`config.mk`:
```
export PLATFORM = ihp-sg13g2
export DESIGN_NAME = button_pulse_multi
export DESIGN_NICKNAME = d
export VERILOG_FILES = /design/src/rtl/button_pulse_multi.sv
export SDC_FILE = /design/constraint.sdc
export NUM_CORES = 1
export LEC_CHECK = 0
export ABC_AREA = 1
export BUFFER_PORTS_ARGS = -buffer_cell sg13g2_buf_2
export CAP_MARGIN = 20
export CORE_MARGIN = 25
export CORE_UTILIZATION = 34
export CTS_CLUSTER_DIAMETER = 30
export DETAILED_ROUTE_END_ITERATION = 6
export GPL_TIMING_DRIVEN = 0
export PLACE_DENSITY_LB_ADDON = 0.1
export SLEW_MARGIN = 20
export SYNTH_ARGS = -nofsm -noshare
export SYNTH_HDL_FRONTEND = slang
export SYNTH_SLANG_ARGS = --single-unit
```
`constraint.sdc`:
```
create_clock -name clock -period 1 [get_ports clock]
set_input_delay 0.2 -clock clock [delete_from_list [all_inputs] [get_ports clock]]
set_output_delay 0.2 -clock clock [all_outputs]
set_load 0.01 [all_outputs]
```
`src/rtl/button_pulse_multi.sv`:
```
// N-channel pushbutton front end: two-flop synchroniser, debounce, press/release
// FSM and optional auto-repeat, emitting one registered pulse per channel event.
module button_pulse_multi #(
    parameter int unsigned N              = 4,
    parameter int unsigned DEBOUNCE       = 4,
    parameter bit          PULSE_ON_PRESS = 1'b0,
    parameter int unsigned REPEAT_DELAY   = 0,
    parameter int unsigned REPEAT_PERIOD  = 8
) (
    input  logic         clock,
    input  logic         reset,
    input  logic [N-1:0] button_in,
    output logic [N-1:0] pulse_out,
    output logic [N-1:0] held
);

    localparam int unsigned DB_W      = $clog2(DEBOUNCE + 1);
    localparam int unsigned REP_MAX   = (REPEAT_DELAY > REPEAT_PERIOD) ? REPEAT_DELAY : REPEAT_PERIOD;
    localparam int unsigned REP_W     = $clog2(REP_MAX + 1);
    localparam bit          REPEAT_EN = PULSE_ON_PRESS && (REPEAT_DELAY != 0);

    localparam logic [1:0] FREE     = 2'd0;
    localparam logic [1:0] PRESSED  = 2'd1;
    localparam logic [1:0] RELEASED = 2'd2;

    for (genvar i = 0; i < N; i++) begin : g_ch
        logic             sync1_q, sync1_d;
        logic             sync2_q, sync2_d;
        logic             held_q, held_d;
        logic [DB_W-1:0]  db_cnt_q, db_cnt_d;
        logic [1:0]       state_q, state_d;
        logic [REP_W-1:0] rep_cnt_q, rep_cnt_d;
        logic             rep_first_q, rep_first_d;
        logic             pulse_q, pulse_d;
        logic             press_evt;
        logic             rep_fire;
        logic [REP_W-1:0] rep_target;

        always_ff @(posedge clock or negedge reset) begin
            if (!reset) begin
                sync1_q     <= 1'b1;
                sync2_q     <= 1'b1;
                held_q      <= 1'b0;
                db_cnt_q    <= '0;
                state_q     <= FREE;
                rep_cnt_q   <= '0;
                rep_first_q <= 1'b1;
                pulse_q     <= 1'b0;
            end else begin
                sync1_q     <= sync1_d;
                sync2_q     <= sync2_d;
                held_q      <= held_d;
                db_cnt_q    <= db_cnt_d;
                state_q     <= state_d;
                rep_cnt_q   <= rep_cnt_d;
                rep_first_q <= rep_first_d;
                pulse_q     <= pulse_d;
            end
        end

        always_comb begin
            sync1_d     = button_in[i];
            sync2_d     = sync1_q;
            held_d      = held_q;
            db_cnt_d    = '0;
            state_d     = state_q;
            rep_cnt_d   = rep_cnt_q;
            rep_first_d = rep_first_q;
            rep_fire    = 1'b0;
            pulse_d     = 1'b0;
            rep_target  = rep_first_q ? REP_W'(REPEAT_DELAY) : REP_W'(REPEAT_PERIOD);

            // Debounce: accept the inverted synchronised level after DEBOUNCE mismatching cycles
            if ((~sync2_q) != held_q) begin
                if (db_cnt_q + DB_W'(1) == DB_W'(DEBOUNCE)) begin
                    held_d = ~held_q;
                end else begin
                    db_cnt_d = db_cnt_q + DB_W'(1);
                end
            end

            case (state_q)
                FREE:     if (held_q)  state_d = PRESSED;
                PRESSED:  if (!held_q) state_d = RELEASED;
                RELEASED: state_d = FREE;
                default:  state_d = FREE;
            endcase

            press_evt = (state_q == FREE) && held_q;

            // Repeat counter is gated by the next held level so a release cancels a due repeat
            if (!REPEAT_EN || !held_d) begin
                rep_cnt_d   = '0;
                rep_first_d = 1'b1;
            end else if (press_evt) begin
                rep_cnt_d   = '0;
                rep_first_d = 1'b1;
            end else if (state_q == PRESSED) begin
                if (rep_cnt_q + REP_W'(1) == rep_target) begin
                    rep_fire    = 1'b1;
                    rep_cnt_d   = '0;
                    rep_first_d = 1'b0;
                end else begin
                    rep_cnt_d = rep_cnt_q + REP_W'(1);
                end
            end

            if (PULSE_ON_PRESS) begin
                pulse_d = press_evt || rep_fire;
            end else begin
                pulse_d = (state_d == RELEASED);
            end
        end

        assign pulse_out[i] = pulse_q;
        assign held[i]      = held_q;
    end

endmodule

```
==> results.py, run 1 <==
metrics = {
    "timing": {
        "worstMarginPinSlew_ns": 0.234,
        "setup_violations": 0,
        "layout_min_cycle_time_ns": 0.838,
        "hold_viol": 0,
        "fmax_mhz": 1190,
        "rsz0062_at_grt": "no",
        "fin_skew_ns": 0.00182,
        "slew_headroom_pct": 90.7,
        "period_share_pct": 83.8,
        "drv_fanout": 0,
        "maxSlewViolCount": 0,
    },
    "critical_path": {
        "critPathCaptureType": "asynchronous set/reset pin",
        "crit_type": "input port to asynchronous set/reset pin",
        "crit_arrival_ns": 0.87,
        "worstReg2RegStart": "g_ch[3].held_q$_DFFE_PN0P_",
        "rrSetupSlack_ns": 0.45,
        "cpMostUsedCell": "buf_1",
        "reg2reg_to": "g_ch[3].db_cnt_q[1]$_DFF_PN0_",
        "cpPeakStageDelay_ns": 0.27,
        "critPathMaxFanout": 8,
        "timing.critical_path.buf_inv": 4,
        "worstPathCellList": "buf_2 -> buf_1 -> buf_1 -> buf_1",
        "r2r_cells": 2,
        "cp-start-kind": "input port",
        "critPathRequiredTime_ns": 1.03,
        "slowest_stage": "buf_1",
        "cp_top_family": "buffers and inverters",
    },
    "cells_and_area": {
        "area_growth_pct": 12.7,
        "postLayoutCellArea_sq_mm": 0.00252,
        "drive_gt1_share_pct": 25.9,
        "nNetsFinal": 143,
        "regArea_sq_mm": 0.00157,
        "n_antenna_cell": 0,
        "multi_input_area_sq_um": 526,
        "instances_no_fill": 135,
        "fill_cells": 406,
    },
    "die": {
        "start_util_pct": 35.0,
        "fp.dieArea_sq_mm": 0.0172,
        "die_h_um": 131,
        "design.core.area_sq_mm": 0.00640,
        "tapcell.inserted": 0,
        "num_rows": 21,
        "die_w_um": 131,
        "num_io_pins": 14,
    },
    "worst_hold_path": {
        "hold_end": "g_ch[0].sync1_q$_DFF_PN1_",
        "hold_path_class": "input port to flip-flop",
        "hold_depth": 2,
        "hp-start": "button_in[0]",
    },
    "pwr": {
        "powerDensity_mw_per_mm2": 1420,
        "vdd_ir_drop_max_mv": 10.4,
        "switchingPower_mw": 0.715,
        "p_int_mw": 2.88,
        "p_clk_share_pct": 16.7,
        "totalPowerFinal_mw": 3.59,
        "comb_power_share_pct": 16.3,
        "cellLeakagePower_nw": 252,
        "share_seq_of_total_power_pct": 67.0,
        "swShare_pct": 19.9,
    },
    "placement": {
        "port_buffers": 13,
        "dpl.cell_count": 126,
        "routabilityCongestion": 0.478,
        "dpl.hpwl_mm": 2.01,
        "placed_cell_area_sq_mm": 0.00239,
    },
    "run_status": {
        "status": "completed",
    },
    "logic_synthesis": {
        "yosysTopAreaCellShare_pct": 70.0,
        "yosysWarnings": 1,
        "syn_inst": 108,
        "synth.distinct_cells": 12,
        "syn_avg_cell_area_sq_um": 20.7,
        "synth_top_area_cell": "dfrbpq_1",
        "ys_seq_area_share_pct": 70.0,
        "syn_nets": 114,
        "synth-seq-cells": 32,
        "syn_area_sq_mm": 0.00224,
        "synth_area_leaders": "dfrbpq_1 70%, nor2_1 6.2%, xnor2_1 5.2%, inv_1 3.9%, nor3_2 2.9%",
    },
    "clocking": {
        "cts_setup_buffers": 0,
        "cts_resized": 0,
        "cts_root_buf": "buf_4",
        "cts.clk_slew.worst_paths_ns": 0.04,
        "cts_buffer_depth": 2,
        "insertion_delay_ns": 0.21,
        "cts_tree": "built",
        "cts.sinks": 32,
        "cts-htree-levels": 3,
        "cts_hold_buffers": 0,
        "cts_made_buffers": 9,
    },
    "route": {
        "via_per_inst": 5.16,
        "ant_nets": 0,
        "drc": 0,
        "wire_per_inst_um": 19.7,
        "first_pass_iters": 4,
        "num_vias": 696,
        "drt_iter0_drc": 18,
        "routed_wl_mm": 2.67,
    },
    "global_routing": {
        "grt_pass1_wl_mm": 4.41,
        "grt.overflow.total": 0,
        "grt_pass1_vias": 776,
        "track_usage_pct": 2.44,
        "antenna_found_initial": 0,
        "grt_max_degree": 9,
    },
    "run": {
        "max_cap_viol_count": 0,
    },
}
==> how the worst max path moves through the flow <==
stage                                       start                           end  depth (start not counted)
floorplan           g_ch[3].db_cnt_q[0]$_DFF_PN0_    g_ch[3].held_q$_DFFE_PN0P_                          3
global placement                            reset  g_ch[2].state_q[1]$_DFF_PN0_                          1
detailed placement                          reset    g_ch[1].held_q$_DFFE_PN0P_                          4
CTS                                         reset    g_ch[1].held_q$_DFFE_PN0P_                          4
global route                                reset    g_ch[1].held_q$_DFFE_PN0P_                          4
finish                                      reset     g_ch[1].pulse_q$_DFF_PN0_                          4
==> sequential cells by signal, indices dropped and copies added (netlist names) <==
| register | flops |
|---|---|
| g_ch.sync1_q | 4 |
| g_ch.sync2_q | 4 |
| g_ch.held_q | 4 |
| g_ch.db_cnt_q | 12 |
| g_ch.state_q | 5 |
| g_ch.pulse_q | 3 |
==> worst register-to-register path, delay by kind of cell, from the launching register on <==
family / cells / stage delay [ns]
flip-flops: 1 / 0.21
AND/OR/NAND/NOR: 1 / 0.07
XOR/XNOR: 1 / 0.15
==> Yosys cell counts, drive strengths merged <==
| master | n |
|---|---|
| dfrbpq | 32 |
| nor2 | 20 |
| inv | 16 |
| buf | 8 |
| nand2 | 8 |
| nor2b | 8 |
| nor3 | 8 |
| xnor2 | 8 |
==> layout make-up <==
cell class                 count  area share (%)
buffer                         8            2.30
clock buffer                   9            5.18
inverter                      16            3.45
multi-input combinational     52            20.8
sequential                    32            62.1
timing repair buffer          18            6.11
==> metal layers <==
layer	track usage, %	up-vias	routed length (um)
Metal1	-	396	-
Metal2	5.20	296	1340
Metal3	4.60	4	1320
Metal4	0	0	9
Metal5	0	-	0
==> power groups by stage <==
| stage | clock network (mW) | logic, mW | registers, mW |
|---|---|---|---|
| 6_report | 0.600 | 0.587 | 2.41 |
| 5_1_grt | 0.665 | 0.677 | 2.44 |
| 4_1_cts | 0.623 | 0.607 | 2.41 |
| 3_5_place_dp | 0 | 0.601 | 2.43 |
| 3_3_place_gp | 0 | 0.583 | 2.42 |
| 2_1_floorplan | 0 | 0.404 | 2.39 |
==> cells by family after synthesis <==
| group | after synthesis | synth area share, % |
|---|---|---|
| and+or+nand+nor | 44 | 18.3 |
| buffers and inverters | 24 | 6.48 |
| DFF | 32 | 70.0 |
| xor gates and xnor gates | 8 | 5.19 |
==> placed cells by master, fill, tap and decap left out <==
cell type / count
buf_1: 13
nor2b_2: 4
inv_1: 16
nor2_1: 19
xnor2_1: 8
nor3_2: 4
nor3_1: 4
nor2b_1: 4
buf_4: 9
dfrbpq_1: 32
nand2_2: 4
nand2_1: 4
buf_2: 13
nor2_2: 1
==> per-stage QoR <==
step	util [%]	setup WS [ns]	hold slack, ns	TNS (ns)
floorplan	-	0.493	0.184	0
global placement	36.8	0.179	0.185	0
detailed placement	37.4	-0.0876	0.186	-1.17
CTS	39.4	0.141	0.0789	0
global route	39.4	0.0857	0.0710	0
finish	39.4	0.162	0.0916	0
No activity file was read; power rests on OpenSTA's default activity.
==> inputs of run 2 (changes only) <==
ABC_AREA = 0   (was 1)
clock period = 0.8 ns   (was 1 ns; I/O delays follow)
==> run 2 against run 1 <==
  * Largest power group unchanged
  * Clock power up 26%
  * Register-to-register slack got worse by 0.25 ns
  * Clock-buffer cell count is the same
  * Critical path type is now flip-flop to output port
  * Routed wire length decreased by 7.1%
  * Largest cell class unchanged
  * Synthesized cell count down 15%
  * Sequential power rose by 26%
  * Global-route usage barely moved
==> results.py, run 2 <==
metrics = {
    "run_status": {
        "status": "completed",
    },
    "timing": {
        "maxSlewViolCount": 0,
        "rsz0062_at_grt": "no",
        "setup_violations": 0,
        "period_share_pct": 91.8,
        "setup_tns_ns": 0,
        "fin_skew_ns": 0.00182,
        "slew_headroom_pct": 91.5,
        "timing.hold.ws_ns": 0.0506,
        "worstMarginPinSlew_ns": 0.213,
        "setup_slack_ns": 0.0655,
        "fmax_mhz": 1360,
        "drv_fanout": 0,
        "layout_min_cycle_time_ns": 0.735,
        "hold_viol": 0,
    },
    "route": {
        "via_per_inst": 5.36,
        "num_vias": 638,
        "drc": 0,
        "first_pass_iters": 2,
        "ant_nets": 0,
        "routed_wl_mm": 2.48,
        "wire_per_inst_um": 20.8,
        "drt_iter0_drc": 24,
    },
    "logic_synthesis": {
        "yosysMostFrequentCell": "dfrbpq_1",
        "syn_avg_cell_area_sq_um": 23.2,
        "synth_top_area_cell": "dfrbpq_1",
        "yosysWarnings": 1,
        "muxShareOfSynthArea_pct": 3.40,
        "synth_flop_cell": "dfrbpq_1",
        "synth_comb_area_leader": "simple AND/OR/NAND/NOR gates",
        "synth_area_leaders": "dfrbpq_1 73%, xnor2_1 5.4%, mux2_1 3.4%, nor3_1 3.4%, inv_1 3.1%",
        "ys_seq_area_share_pct": 73.5,
        "syn_area_sq_mm": 0.00213,
        "synth-seq-cells": 32,
        "synth_xor_xnor_area_share_pct": 5.44,
        "yosys.area_share.simple_pct": 11.9,
        "syn_nets": 98,
        "synth.distinct_cells": 10,
        "syn_inst": 92,
        "synth_compound_gate_area_share_pct": 0,
        "yosysTopAreaCellShare_pct": 73.5,
        "synth_commonest_cells": "32 x dfrbpq_1, 12 x inv_1",
    },
    "critical_path": {
        "critPathMaxFanout": 5,
        "worst-path-stages": 2,
        "cp-start-kind": "flip-flop",
        "critPathRequiredTime_ns": 0.64,
        "crit_arrival_ns": 0.57,
        "slowest_stage": "dfrbpq_2",
        "cpPeakStageDelay_ns": 0.21,
        "crit_type": "flip-flop to output port",
        "worstPathCellList": "buf_1 -> buf_2",
        "r2r_cells": 2,
        "cp_top_family": "flip-flops",
        "timing.critical_path.buf_inv": 2,
        "critPathCaptureType": "output port",
    },
    "global_routing": {
        "grt.overflow.total": 0,
        "grt_pass1_vias": 705,
        "track_usage_pct": 2.46,
        "antenna_found_initial": 0,
        "grt_pass1_wl_mm": 4.15,
        "grt_max_degree": 9,
    },
    "clocking": {
        "cts_made_buffers": 9,
        "cts-htree-levels": 3,
        "cts.sinks": 32,
        "cts_hold_buffers": 0,
        "insertion_delay_ns": 0.21,
        "cts_tree": "built",
        "cts_setup_buffers": 0,
        "cts_root_buf": "buf_4",
        "cts.clk_slew.worst_paths_ns": 0.04,
        "cts_buffer_depth": 2,
        "cts_resized": 0,
    },
    "cells_and_area": {
        "nNetsFinal": 127,
        "utilization_pct": 40.8,
        "area_growth_pct": 13.7,
        "largest_reg_flops": 12,
        "n_antenna_cell": 0,
        "top_register": "g_ch.db_cnt_q",
        "drive_gt1_share_pct": 21.8,
        "instances_no_fill": 119,
        "layout_common_cells": "28 x dfrbpq_1, 13 x buf_1, 13 x buf_2",
        "reg_top3": "g_ch.db_cnt_q: 12 flops, g_ch.state_q: 5 flops",
        "postLayoutCellArea_sq_mm": 0.00243,
        "final_common_cell": "dfrbpq_1",
    },
    "die": {
        "die_w_um": 129,
        "num_rows": 20,
        "tapcell.inserted": 0,
        "start_util_pct": 35.9,
        "fp.dieArea_sq_mm": 0.0167,
        "num_io_pins": 14,
        "design.core.area_sq_mm": 0.00595,
        "die_h_um": 129,
    },
    "pwr": {
        "powerDensity_mw_per_mm2": 1840,
        "cellLeakagePower_nw": 230,
        "totalPowerFinal_mw": 4.47,
        "vdd_ir_drop_max_mv": 10.4,
    },
    "placement": {
        "port_buffers": 13,
        "pre_cts_ws_ns": 0.0341,
        "dpl.cell_count": 110,
        "dpl.hpwl_mm": 1.79,
        "placed_cell_area_sq_mm": 0.00229,
        "routabilityCongestion": 0.468,
    },
    "worst_hold_path": {
        "hold_path_class": "input port to flip-flop",
        "hold_depth": 2,
    },
    "run": {
        "max_cap_viol_count": 0,
    },
}
[run 2: metal layers]
layer / wire, um / up-vias / global-route usage (%) / share of wire, %
Metal1: - / 362 / - / -
Metal2: 1190 / 276 / 5.28 / 48
Metal3: 1290 / 0 / 4.62 / 52
Metal4: 0 / 0 / 0 / 0
Metal5: 0 / - / 0 / 0
[run 2: power by group]
part	switching, mW	internal (mW)
registers	0.218	2.81
logic	0.283	0.406
clock network	0.344	0.410
total	0.845	3.63
[run 2: final cells by class]
class                   count  area (sq um)
plain buffers               8          58.1
repair buffers             18           154
flip-flops and latches     32          1570
inverters                  12          65.3
clock buffers               9           131
fillers                   370          3530
multi-input cells          40           443
[run 2: final timing paths]
| path | startpoint | to | slack (ns) |
|---|---|---|---|
| max | g_ch[2].held_q$_DFFE_PN0P_ | held[2] | 0.07 |
| min | button_in[1] | g_ch[1].sync1_q$_DFF_PN1_ | 0.05 |
| max reg2reg | g_ch[2].held_q$_DFFE_PN0P_ | g_ch[2].db_cnt_q[2]$_DFF_PN0_ | 0.20 |
| min reg2reg | g_ch[3].sync1_q$_DFF_PN1_ | g_ch[3].sync2_q$_DFF_PN1_ | 0.19 |
| max in group asynchronous | reset | g_ch[0].db_cnt_q[1]$_DFF_PN0_ | 0.28 |
| min in group asynchronous | reset | g_ch[2].sync1_q$_DFF_PN1_ | 0.49 |
[run 2: kinds of logic (layout without fill, tap and decap cells)]
group,Yosys count,in the layout
buf+inv,20,47
flops,32,32
xor+xnor,8,8
simple gates,28,28
mux,4,4
